--- src/rtl/simplerisc_pkg.sv ---
// simplerisc_pkg: shared SimpleRISC definitions for the decode stage.
//   - opcode and immediate-modifier codes
//   - RA_IDX (return-address register) and the canonical NOP encoding
//   - de_reg_t: contents of the D/E pipeline register
//   - imm_ext(): immediate generation from modifier + imm16
package simplerisc_pkg;

  localparam logic [4:0] OP_ADD  = 5'b00000;
  localparam logic [4:0] OP_SUB  = 5'b00001;
  localparam logic [4:0] OP_MUL  = 5'b00010;
  localparam logic [4:0] OP_DIV  = 5'b00011;
  localparam logic [4:0] OP_MOD  = 5'b00100;
  localparam logic [4:0] OP_CMP  = 5'b00101;
  localparam logic [4:0] OP_AND  = 5'b00110;
  localparam logic [4:0] OP_OR   = 5'b00111;
  localparam logic [4:0] OP_NOT  = 5'b01000;
  localparam logic [4:0] OP_MOV  = 5'b01001;
  localparam logic [4:0] OP_LSL  = 5'b01010;
  localparam logic [4:0] OP_LSR  = 5'b01011;
  localparam logic [4:0] OP_ASR  = 5'b01100;
  localparam logic [4:0] OP_NOP  = 5'b01101;
  localparam logic [4:0] OP_LD   = 5'b01110;
  localparam logic [4:0] OP_ST   = 5'b01111;
  localparam logic [4:0] OP_BEQ  = 5'b10000;
  localparam logic [4:0] OP_BGT  = 5'b10001;
  localparam logic [4:0] OP_B    = 5'b10010;
  localparam logic [4:0] OP_CALL = 5'b10011;
  localparam logic [4:0] OP_RET  = 5'b10100;

  localparam logic [1:0] MOD_SEXT = 2'b00;
  localparam logic [1:0] MOD_ZEXT = 2'b01;
  localparam logic [1:0] MOD_HIGH = 2'b10;
  localparam logic [1:0] MOD_RSVD = 2'b11;  // decodes like MOD_SEXT

  localparam logic [3:0]  RA_IDX       = 4'd15;
  localparam logic [31:0] NOP_INSTR    = 32'h6800_0000;
  localparam int          NUM_REGS     = 16;
  localparam int          NUM_RD_PORTS = 2;

  typedef struct packed {
    logic        valid;
    logic [31:0] pc;
    logic [31:0] op1;
    logic [31:0] op2;
    logic [31:0] st_data;
    logic [31:0] branch_target;
    logic [3:0]  rd;
    logic [4:0]  aluop;
    logic        is_ld;
    logic        is_st;
    logic        is_beq;
    logic        is_bgt;
    logic        is_ubr;
    logic        is_ret;
    logic        is_call;
    logic        is_wb;
    logic        is_imm;
  } de_reg_t;

  function automatic logic [31:0] imm_ext(input logic [1:0] modifier, input logic [15:0] imm16);
    case (modifier)
      MOD_ZEXT: imm_ext = {16'h0, imm16};
      MOD_HIGH: imm_ext = {imm16, 16'h0};
      default:  imm_ext = {{16{imm16[15]}}, imm16};
    endcase
  endfunction

endpackage

--- src/rtl/decode_cycle_if.sv ---
// decode_cycle_if: fetch->decode inputs, writeback port, hazard-unit read
// addresses and the registered D/E outputs of the decode stage.
//   master : fetch/writeback side (drives *_D, stall/flush, *_W)
//   slave  : decode stage (drives rs1_D/rs2_D and all *_E)
interface decode_cycle_if;
  logic [31:0] instruction_D;
  logic [31:0] pc_D;
  logic        stall_D;
  logic        isbranchtaken_E;
  logic        we_W;
  logic [3:0]  rd_W;
  logic [31:0] result_W;

  logic [3:0]  rs1_D;
  logic [3:0]  rs2_D;

  logic        valid_E;
  logic [31:0] pc_E;
  logic [31:0] op1_E;
  logic [31:0] op2_E;
  logic [31:0] st_data_E;
  logic [31:0] branch_target_E;
  logic [3:0]  rd_E;
  logic [4:0]  aluop_E;
  logic        is_ld_E, is_st_E, is_beq_E, is_bgt_E, is_ubr_E;
  logic        is_ret_E, is_call_E, is_wb_E, is_imm_E;

  modport master (
    output instruction_D, pc_D, stall_D, isbranchtaken_E, we_W, rd_W, result_W,
    input  rs1_D, rs2_D, valid_E, pc_E, op1_E, op2_E, st_data_E, branch_target_E,
           rd_E, aluop_E, is_ld_E, is_st_E, is_beq_E, is_bgt_E, is_ubr_E,
           is_ret_E, is_call_E, is_wb_E, is_imm_E
  );

  modport slave (
    input  instruction_D, pc_D, stall_D, isbranchtaken_E, we_W, rd_W, result_W,
    output rs1_D, rs2_D, valid_E, pc_E, op1_E, op2_E, st_data_E, branch_target_E,
           rd_E, aluop_E, is_ld_E, is_st_E, is_beq_E, is_bgt_E, is_ubr_E,
           is_ret_E, is_call_E, is_wb_E, is_imm_E
  );
endinterface

--- src/rtl/decode_cycle_register_file.sv ---
// register_file: 16x32 register file, NUM_RD_PORTS combinational read ports,
// one synchronous write port. Synchronous active-low reset clears all entries.
// Optional macro DECODE_RF_BYPASS_EN: a same-cycle write is forwarded to any
// read port addressing the register being written; otherwise reads return
// the pre-write value.
//   clk, rst        : clock, sync active-low reset
//   i_we/i_waddr/i_wdata : write port
//   i_raddr/o_rdata : read ports (port 0 = rs1, port 1 = rs2)
module register_file
  import simplerisc_pkg::*;
(
  input  logic                           clk,
  input  logic                           rst,
  input  logic                           i_we,
  input  logic [3:0]                     i_waddr,
  input  logic [31:0]                    i_wdata,
  input  logic [NUM_RD_PORTS-1:0][3:0]   i_raddr,
  output logic [NUM_RD_PORTS-1:0][31:0]  o_rdata
);

  logic [NUM_REGS-1:0][31:0] r_regs;

  // Reset takes priority over a concurrent write.
  always_ff @(posedge clk) begin
    if (!rst)      r_regs <= '0;
    else if (i_we) r_regs[i_waddr] <= i_wdata;
  end

  for (genvar p = 0; p < NUM_RD_PORTS; p++) begin : g_rd
`ifdef DECODE_RF_BYPASS_EN
    assign o_rdata[p] = (i_we && (i_waddr == i_raddr[p])) ? i_wdata : r_regs[i_raddr[p]];
`else
    assign o_rdata[p] = r_regs[i_raddr[p]];
`endif
  end

endmodule

--- src/rtl/decode_cycle.sv ---
// decode_cycle: SimpleRISC decode stage with D/E pipeline register.
//   clk, rst : clock, synchronous active-low reset (bubble + RF clear)
//   dc       : decode_cycle_if.slave -- fetch inputs, stall/flush, writeback
//              port, rs1_D/rs2_D (combinational), *_E (registered)
// Config macro: DECODE_RF_BYPASS_EN (write->read forwarding in register_file).
module decode_cycle
  import simplerisc_pkg::*;
(
  input  logic          clk,
  input  logic          rst,
  decode_cycle_if.slave dc
);

  logic                          w_rsvd, w_squash;
  logic [31:0]                   w_instr;
  logic [4:0]                    w_op;
  logic [3:0]                    w_rs1, w_rs2;
  logic [NUM_RD_PORTS-1:0][3:0]  w_raddr;
  logic [NUM_RD_PORTS-1:0][31:0] w_rdata;
  logic [31:0]                   w_imm;
  de_reg_t                       w_de, r_de;

  // Reserved opcodes and flushed slots are both decoded as the canonical NOP;
  // only the valid bit tells them apart from a real nop.
  assign w_rsvd   = dc.instruction_D[31:27] > OP_RET;
  assign w_squash = dc.isbranchtaken_E | w_rsvd;
  assign w_instr  = w_squash ? NOP_INSTR : dc.instruction_D;
  assign w_op     = w_instr[31:27];

  // ret reads the return address; st reads its data register from the rd field.
  assign w_rs1   = (w_op == OP_RET) ? RA_IDX : w_instr[21:18];
  assign w_rs2   = (w_op == OP_ST)  ? w_instr[25:22] : w_instr[17:14];
  assign w_raddr = {w_rs2, w_rs1};
  assign w_imm   = imm_ext(w_instr[17:16], w_instr[15:0]);

  assign dc.rs1_D = w_rs1;
  assign dc.rs2_D = w_rs2;

  register_file u_rf (
    .clk     (clk),
    .rst     (rst),
    .i_we    (dc.we_W),
    .i_waddr (dc.rd_W),
    .i_wdata (dc.result_W),
    .i_raddr (w_raddr),
    .o_rdata (w_rdata)
  );

  always_comb begin
    w_de               = '0;
    w_de.valid         = ~w_squash;
    w_de.pc            = dc.pc_D;
    w_de.op1           = w_rdata[0];
    w_de.is_imm        = w_instr[26] & (w_op != OP_NOP);
    w_de.op2           = w_de.is_imm ? w_imm : w_rdata[1];
    w_de.st_data       = w_rdata[1];
    w_de.branch_target = dc.pc_D + ({{5{w_instr[26]}}, w_instr[26:0]} << 2);
    w_de.rd            = (w_op == OP_CALL) ? RA_IDX : w_instr[25:22];
    // Non-ALU instructions (ld/st address calc, branches) use ADD.
    w_de.aluop         = (w_op <= OP_ASR) ? w_op : OP_ADD;
    w_de.is_ld         = (w_op == OP_LD);
    w_de.is_st         = (w_op == OP_ST);
    w_de.is_beq        = (w_op == OP_BEQ);
    w_de.is_bgt        = (w_op == OP_BGT);
    w_de.is_ret        = (w_op == OP_RET);
    w_de.is_call       = (w_op == OP_CALL);
    w_de.is_ubr        = (w_op == OP_B) | (w_op == OP_CALL) | (w_op == OP_RET);
    case (w_op)
      OP_ADD, OP_SUB, OP_MUL, OP_DIV, OP_MOD, OP_AND, OP_OR, OP_NOT,
      OP_MOV, OP_LSL, OP_LSR, OP_ASR, OP_LD, OP_CALL: w_de.is_wb = 1'b1;
      default:                                        w_de.is_wb = 1'b0;
    endcase
  end

  // Flush beats stall: a flushed slot always loads the bubble.
  always_ff @(posedge clk) begin
    if (!rst)                                   r_de <= '0;
    else if (dc.isbranchtaken_E || !dc.stall_D) r_de <= w_de;
  end

  assign dc.valid_E         = r_de.valid;
  assign dc.pc_E            = r_de.pc;
  assign dc.op1_E           = r_de.op1;
  assign dc.op2_E           = r_de.op2;
  assign dc.st_data_E       = r_de.st_data;
  assign dc.branch_target_E = r_de.branch_target;
  assign dc.rd_E            = r_de.rd;
  assign dc.aluop_E         = r_de.aluop;
  assign dc.is_ld_E         = r_de.is_ld;
  assign dc.is_st_E         = r_de.is_st;
  assign dc.is_beq_E        = r_de.is_beq;
  assign dc.is_bgt_E        = r_de.is_bgt;
  assign dc.is_ubr_E        = r_de.is_ubr;
  assign dc.is_ret_E        = r_de.is_ret;
  assign dc.is_call_E       = r_de.is_call;
  assign dc.is_wb_E         = r_de.is_wb;
  assign dc.is_imm_E        = r_de.is_imm;

endmodule

--- src/flat_wrapper.sv ---
// flat-port wrapper written by rule: the top's interface ports become plain ports
module decode_cycle_flat import simplerisc_pkg::*;
  (clk, rst, dc_instruction_D, dc_pc_D, dc_stall_D, dc_isbranchtaken_E, dc_we_W, dc_rd_W, dc_result_W, dc_rs1_D, dc_rs2_D, dc_valid_E, dc_pc_E, dc_op1_E, dc_op2_E, dc_st_data_E, dc_branch_target_E, dc_rd_E, dc_aluop_E, dc_is_ld_E, dc_is_st_E, dc_is_beq_E, dc_is_bgt_E, dc_is_ubr_E, dc_is_ret_E, dc_is_call_E, dc_is_wb_E, dc_is_imm_E);
  decode_cycle_if dc_i ();
  input  logic clk;
  input  logic rst;
  input wire logic [$bits(dc_i.instruction_D)-1:0] dc_instruction_D;
  input wire logic [$bits(dc_i.pc_D)-1:0] dc_pc_D;
  input wire logic [$bits(dc_i.stall_D)-1:0] dc_stall_D;
  input wire logic [$bits(dc_i.isbranchtaken_E)-1:0] dc_isbranchtaken_E;
  input wire logic [$bits(dc_i.we_W)-1:0] dc_we_W;
  input wire logic [$bits(dc_i.rd_W)-1:0] dc_rd_W;
  input wire logic [$bits(dc_i.result_W)-1:0] dc_result_W;
  output wire logic [$bits(dc_i.rs1_D)-1:0] dc_rs1_D;
  output wire logic [$bits(dc_i.rs2_D)-1:0] dc_rs2_D;
  output wire logic [$bits(dc_i.valid_E)-1:0] dc_valid_E;
  output wire logic [$bits(dc_i.pc_E)-1:0] dc_pc_E;
  output wire logic [$bits(dc_i.op1_E)-1:0] dc_op1_E;
  output wire logic [$bits(dc_i.op2_E)-1:0] dc_op2_E;
  output wire logic [$bits(dc_i.st_data_E)-1:0] dc_st_data_E;
  output wire logic [$bits(dc_i.branch_target_E)-1:0] dc_branch_target_E;
  output wire logic [$bits(dc_i.rd_E)-1:0] dc_rd_E;
  output wire logic [$bits(dc_i.aluop_E)-1:0] dc_aluop_E;
  output wire logic [$bits(dc_i.is_ld_E)-1:0] dc_is_ld_E;
  output wire logic [$bits(dc_i.is_st_E)-1:0] dc_is_st_E;
  output wire logic [$bits(dc_i.is_beq_E)-1:0] dc_is_beq_E;
  output wire logic [$bits(dc_i.is_bgt_E)-1:0] dc_is_bgt_E;
  output wire logic [$bits(dc_i.is_ubr_E)-1:0] dc_is_ubr_E;
  output wire logic [$bits(dc_i.is_ret_E)-1:0] dc_is_ret_E;
  output wire logic [$bits(dc_i.is_call_E)-1:0] dc_is_call_E;
  output wire logic [$bits(dc_i.is_wb_E)-1:0] dc_is_wb_E;
  output wire logic [$bits(dc_i.is_imm_E)-1:0] dc_is_imm_E;
  assign dc_i.instruction_D = dc_instruction_D;
  assign dc_i.pc_D = dc_pc_D;
  assign dc_i.stall_D = dc_stall_D;
  assign dc_i.isbranchtaken_E = dc_isbranchtaken_E;
  assign dc_i.we_W = dc_we_W;
  assign dc_i.rd_W = dc_rd_W;
  assign dc_i.result_W = dc_result_W;
  assign dc_rs1_D = dc_i.rs1_D;
  assign dc_rs2_D = dc_i.rs2_D;
  assign dc_valid_E = dc_i.valid_E;
  assign dc_pc_E = dc_i.pc_E;
  assign dc_op1_E = dc_i.op1_E;
  assign dc_op2_E = dc_i.op2_E;
  assign dc_st_data_E = dc_i.st_data_E;
  assign dc_branch_target_E = dc_i.branch_target_E;
  assign dc_rd_E = dc_i.rd_E;
  assign dc_aluop_E = dc_i.aluop_E;
  assign dc_is_ld_E = dc_i.is_ld_E;
  assign dc_is_st_E = dc_i.is_st_E;
  assign dc_is_beq_E = dc_i.is_beq_E;
  assign dc_is_bgt_E = dc_i.is_bgt_E;
  assign dc_is_ubr_E = dc_i.is_ubr_E;
  assign dc_is_ret_E = dc_i.is_ret_E;
  assign dc_is_call_E = dc_i.is_call_E;
  assign dc_is_wb_E = dc_i.is_wb_E;
  assign dc_is_imm_E = dc_i.is_imm_E;
  decode_cycle u_core (.clk(clk), .rst(rst), .dc(dc_i));
endmodule
--- config.mk ---
export PLATFORM = ihp-sg13g2
export DESIGN_NAME = decode_cycle_flat
export DESIGN_NICKNAME = d
export VERILOG_FILES = /design/src/rtl/simplerisc_pkg.sv /design/src/rtl/decode_cycle_if.sv /design/src/rtl/decode_cycle_register_file.sv /design/src/rtl/decode_cycle.sv /design/src/flat_wrapper.sv
export SDC_FILE = /design/constraint.sdc
export NUM_CORES = 2
export LEC_CHECK = 0
export ABC_AREA = 1
export BUFFER_PORTS_ARGS = -buffer_cell sg13g2_buf_2
export CAP_MARGIN = 20
export CORE_MARGIN = 20
export CORE_UTILIZATION = 50
export CTS_CLUSTER_SIZE = 6
export DETAILED_ROUTE_END_ITERATION = 8
export PLACE_DENSITY = 0.7
export SYNTH_ARGS = -nofsm -noshare
export SYNTH_HDL_FRONTEND = slang
export SYNTH_SLANG_ARGS = --single-unit
--- constraint.sdc ---
create_clock -name clk -period 2.8 [get_ports clk]
set_input_delay 0.28 -clock clk [delete_from_list [all_inputs] [get_ports clk]]
set_output_delay 0.28 -clock clk [all_outputs]
set_load 0.005 [all_outputs]
* Word level (Yosys, flattened, before mapping)
Memories as Yosys holds them, arrays and structs flattened. A register that Yosys moved wholly into a read port is not among the register bits.
Cells that the tools add are included.
** Cells by class
- Bitwise logic cells :: 5
- $lt $le $gt $ge :: 6
- Multiplexer cells :: 14
- Equal/unequal tests :: 10
- Add/sub/neg operators :: 1
- Reduce and logical (&&, ||, !) cells :: 4
** Operators by type and width (number)
- 512-bit bitwise mux :: 1
- 32-bit binary-select mux with 4-bit select :: 2
- 32-bit two-way mux :: 5
- 32-bit demux with 4-bit select :: 1
- 32-bit case mux with 2 select lines :: 1
- 32-bit adder :: 1
- 5-bit equality test (second input constant) :: 5
- 4-bit by 5-bit < comparator with 1-bit output (second input constant) :: 3
- 4-bit two-way mux :: 3
- 5-bit by 4-bit equality test with 1-bit output (second input constant) :: 2
- 5-bit > comparator (second input constant) :: 1
- 5-bit by 4-bit <= comparator with 1-bit output (second input constant) :: 1
- 5-bit two-way mux :: 1
- 5-bit by 4-bit inequality test with 1-bit output (second input constant) :: 1
- 4-bit by 1-bit greater-or-equal comparator with 1-bit output (second input constant) :: 1
- 1-bit OR :: 3
- 2-bit by 1-bit equality test with 1-bit output (second input constant) :: 1
- 2-bit equality test (second input constant) :: 1
- 1-bit zero test :: 2
- 1-bit AND :: 1
- 1-bit logical AND :: 1
- 1-bit logical OR :: 1
- 1-bit NOT :: 1
** Word-level totals
- Output and inout bits :: 187
- Memories :: 1
- Register bits after elaboration :: 690
- Memory bits (read-only) :: 32
- Input bits :: 105
** Memories
- (no name shown) :: words 32, width 1, rd ports 1, clocked after memory_dff 1, wr ports 0, RTL line decode_cycle.sv:68 : case (w_op)

* Longest topological paths before layout
- Depth after elaboration :: 8
- Gate-level depth with buffers :: 36
- Mapped depth without buffers :: 33

* Hierarchy
From an unflattened synthesis, not the netlist that was laid out.
** Unflattened totals
- Cell total of the unflattened synthesis :: 5734
- Area, all modules :: 77753.7 um^2
** Modules (own cells, without submodules)
- register_file :: sequential area each 25082.3 um^2, area each 61129.0 um^2, cells an instance 4601, times used 1
- decode_cycle :: sequential area each 8622.0 um^2, area each 16624.7 um^2, cells an instance 1133, times used 1

* Least setup slack after synthesis
No wires, ideal clock.
- Kind :: input port to flip-flop
- Start point :: input dc_instruction_D[28]
- End point :: register u_core.r_de, in the netlist u_core.dc.branch_target_E[31]
- Data arrival time :: 2.279 ns
- Setup time :: 0.125 ns
- Data required time :: 2.675 ns
- Stages on the path :: 34
- Path slack :: 0.396 ns
- Cell sequence :: buf_8 nor2_2 nand2_2 nand2_2 nand2_2 buf_8 inv_2 buf_8 a21oi_1 nor2_2 nand3_1 nand2_2 nand3_1 nand2_2 nand3_1 nand2_2 nand3_1 nand2_2 nand3_1 nand2_2 nand2_2 nand2_2 nand2_2 nand2_2 nand2_2 nand2_2 nand2_2 nand2_2 nand2_2 nand2_2 nand2_2 nand2_2 xnor2_1 a21oi_2
** On the way
- Longest elaborated chain between the ends :: 4
** RTL lines
- from (decl) :: RTL line flat_wrapper.sv:7 : input wire logic [$bits(dc_i.instruction_D)-1:0] dc_instruction_D;
- 5-bit > comparator :: RTL line decode_cycle.sv:25 : assign w_rsvd = dc.instruction_D[31:27] > OP_RET;
- 1-bit OR :: RTL line decode_cycle.sv:26 : assign w_squash = dc.isbranchtaken_E | w_rsvd;
- 32-bit two-way mux :: RTL line decode_cycle.sv:27 : assign w_instr = w_squash ? NOP_INSTR : dc.instruction_D;
- 32-bit adder :: RTL line decode_cycle.sv:57 : w_de.branch_target = dc.pc_D + ({{5{w_instr[26]}}, w_instr[26:0]} << 2);
- to (signal assigned) :: RTL line decode_cycle.sv:78 : else if (dc.isbranchtaken_E || !dc.stall_D) r_de <= w_de;
- to (decl) :: RTL line decode_cycle.sv:21 : de_reg_t w_de, r_de;
Every way passes these cells.
A chain may end at the register's enable or synchronous reset.

* Final worst setup path
- Start point :: input dc_instruction_D[29]
- End point :: output dc_rs1_D[1]
** On the way
- Longest elaborated chain between the ends :: 5
** RTL lines
- 5-bit > comparator :: RTL line decode_cycle.sv:25
- 1-bit OR :: RTL line decode_cycle.sv:26
- 32-bit two-way mux (*) :: RTL line decode_cycle.sv:27
- 5-bit equality test :: RTL line decode_cycle.sv:31 : assign w_rs1 = (w_op == OP_RET) ? RA_IDX : w_instr[21:18];
- 4-bit two-way mux (*) :: RTL line decode_cycle.sv:31
- to (decl) :: RTL line flat_wrapper.sv:14 : output wire logic [$bits(dc_i.rs1_D)-1:0] dc_rs1_D;
Mark *: on every way between the ends. The rest lies on a longest branch, timed or not.

==> impl_metrics.tcl <==
set metrics [dict create \
    outcome "finished with violations" \
    violations "fanout limit" \
    path_class "in -> out" \
    drt_iter0_markers 3031 \
    post_cts_resized 0 \
    hpwl_um 155000 \
    nNetsFinal 6770 \
    dieHeight_um 417 \
    htree_levels 5 \
    synth_top_area_cell "dfrbpq_1" \
    synth_top_area_share_pct 47.4 \
    syn_area_per_cell_sq_um 13.7 \
    numPortBuffers 290 \
    synth_cell_types 32 \
    finalSetupTns_ps 0 \
    cts_tree "built" \
    start_kind "primary input" \
    end_kind "output pin" \
    max_slew_margin_pct 77.9 \
    synth.most_common_cell "o21ai_1" \
    track_usage_pct 14.5 \
    grt_max_degree 17 \
    gp_congestion 0.506 \
    min_period_over_period_pct 91.8 \
    power.density_nw_per_um2 329 \
    vias_per_cell 6.23 \
    ys_top_cells_by_count "o21ai_1, a21oi_1, dfrbpq_1" \
    syn-cell-area_sq_um 71100 \
    min_path_type "in -> reg" \
    design_area_sq_um 90600 \
    drc 0 \
    numCtsBuffers 164 \
    die_x_um 417 \
    clockRootBuffer "buf_16" \
    rsz0062_at_grt "no" \
    cts_buffer_depth 4 \
    p_leak_nw 3720 \
    dp_slack_ps -152 \
    drt_wl_total_um 200000 \
    timing.fmax_mhz 389 \
    cts.sinks 688 \
    drv_fanout 1 \
    ys_ff_latch 688 \
    grt_pass1_wl_um 292000 \
    finalWorstSetupSlack_ps 229 \
    ys_seq_area_share_pct 47.4 \
    antenna_violating_nets_post_route 0 \
    num_rows 99 \
    worstMarginPinSlew_ps 554 \
    synth_flop_cell "dfrbpq_1" \
    nWellTaps 0 \
    grt_pass1_vias 38900 \
    clk_latency_ps 400 \
    post-route-min-period_ps 2570 \
    finalNonFillerCells 6677 \
    postCtsSetupBuffers 0 \
    regArea_sq_um 33700 \
    syn2layout_area_growth_pct 27.5 \
    power_mw 29.8 \
    antenna_found_initial 1 \
    io_pins 292 \
    coreArea_sq_um 141000 \
    whs_ps 101 \
    final_max_slew_viol_count 0 \
    synthCells 5176 \
    multiInputGateArea_sq_um 29900 \
    worst_clock_skew_ps 14.1 \
    avgRoutedWirePerCell_um 30.0 \
    cp.arrival_ps 2290 \
    n_antenna_cell 0 \
    placed_cell_area_sq_um 82200 \
    die_area_sq_um 174000 \
    maxCapViolations 0 \
    critical_path_required_ps 2520 \
    yosys_warnings 1 \
    dp_cells 6475 \
    hold_viol 0 \
    cts.clk_slew.worst_paths_ps 20 \
    drive_gt1_share_pct 11.0 \
    critPathMaxFanout 8 \
    synth_area_leaders "dfrbpq_1, o21ai_1, a21oi_1" \
    gr-total-overflow 0 \
    ir_drop_mv 12.6 \
    finalSetupViolations 0 \
    start_util_pct 50.4 \
    vias 41600 \
    firstDrtPassIters 7 \
    fillCellCount 7312 \
    final_util_pct 64.2 \
]
flip-flops by register name, indices dropped and copies added, names as in the netlist:
name and flops:
u_core.dc.op2_E 32, u_core.dc.is_call_E 1, u_core.dc.is_imm_E 1, u_core.dc.branch_target_E 32
u_core.u_rf.r_regs 512, u_core.dc.op1_E 32, u_core.dc.rd_E 4, u_core.dc.pc_E 30
u_core.dc.is_st_E 1, u_core.dc.is_ret_E 1, u_core.dc.is_wb_E 1, u_core.dc.is_bgt_E 1
u_core.dc.aluop_E 4, u_core.dc.is_ld_E 1, u_core.dc.is_ubr_E 1, u_core.dc.is_beq_E 1
u_core.dc.st_data_E 32, u_core.dc.valid_E 1
metal layers:
metal   global-route usage, %  routed length [um]  part of all wire, %  up-vias
Metal1                      -                   -                    -    20400
Metal2                   34.9               95600                   48    19100
Metal3                   23.1               87900                   44     2025
Metal4                   1.01               16300                  8.2       32
Metal5                      0                 228                 0.11        -
placed cells by master (no fill, tap or decap), drive strengths merged, types with 9 or more instances in the layout:
cell type,instances
buf,1332
o21ai,1170
a21oi,1120
dfrbpq,688
tiehi,688
inv,618
nand2,381
nand3,196
nor2,164
a22oi,147
nand2b,52
dlygate4sd3,24
nor3,22
a21o,20
nand4,17
xnor2,13
xor2,9
nor2b,9
logic make-up after synthesis:
family                    share of synthesized area [%]
DFF                                                47.4
xor gates and xnor gates                          0.449
and+or+nand+nor                                    9.68
other                                            0.0204
buffers and inverters                              10.5
AOI/OAI and AO/OA                                  31.9
worst paths after layout:
check | startpoint | to | slack, ps | cells past startpoint
setup reg to reg | u_core.u_rf.r_regs[464]$_SDFFE_PN0P_ | u_core.dc.op2_E[16]$_SDFFE_PN0P_ | 1620 | 8
setup / recovery | dc_instruction_D[29] | dc_rs1_D[1] | 230 | 15
hold reg to reg | u_core.dc.pc_E[25]$_SDFFE_PN0P_ | u_core.dc.pc_E[25]$_SDFFE_PN0P_ | 290 | 2
hold / removal | dc_result_W[24] | u_core.u_rf.r_regs[472]$_SDFFE_PN0P_ | 100 | 3
final cells by class:
type / count / area share (%)
flip-flops and latches: 688 / 37.2
tie cells: 689 / 5.52
clock inverters: 1 / 0.00801
repair buffers: 1179 / 11.7
multi-input cells: 3326 / 33.0
clock buffers: 177 / 8.86
inverters: 617 / 3.71
worst max-delay path, cell delays in order:
cell	delay [ps]
buf_2	70
nor2_2	70
nor2_1	50
nand2_2	50
nand2_2	110
inv_2	100
buf_1	200
buf_1	220
a21oi_1	130
buf_8	120
inv_1	150
buf_2	190
buf_1	220
buf_1	200
buf_2	120
timing repair:
action                                  CTS  global route
hold endpoints to repair                 24             0
hold buffers                             24             0
endpoints found under the setup margin    0             0
where the power goes:
group | switching [mW] | total, mW | internal [mW]
clock network | 3.79 | 13.0 | 9.18
registers | 0.133 | 13.9 | 13.8
logic | 1.89 | 2.86 | 0.972
(Power assumes the default switching activity.)
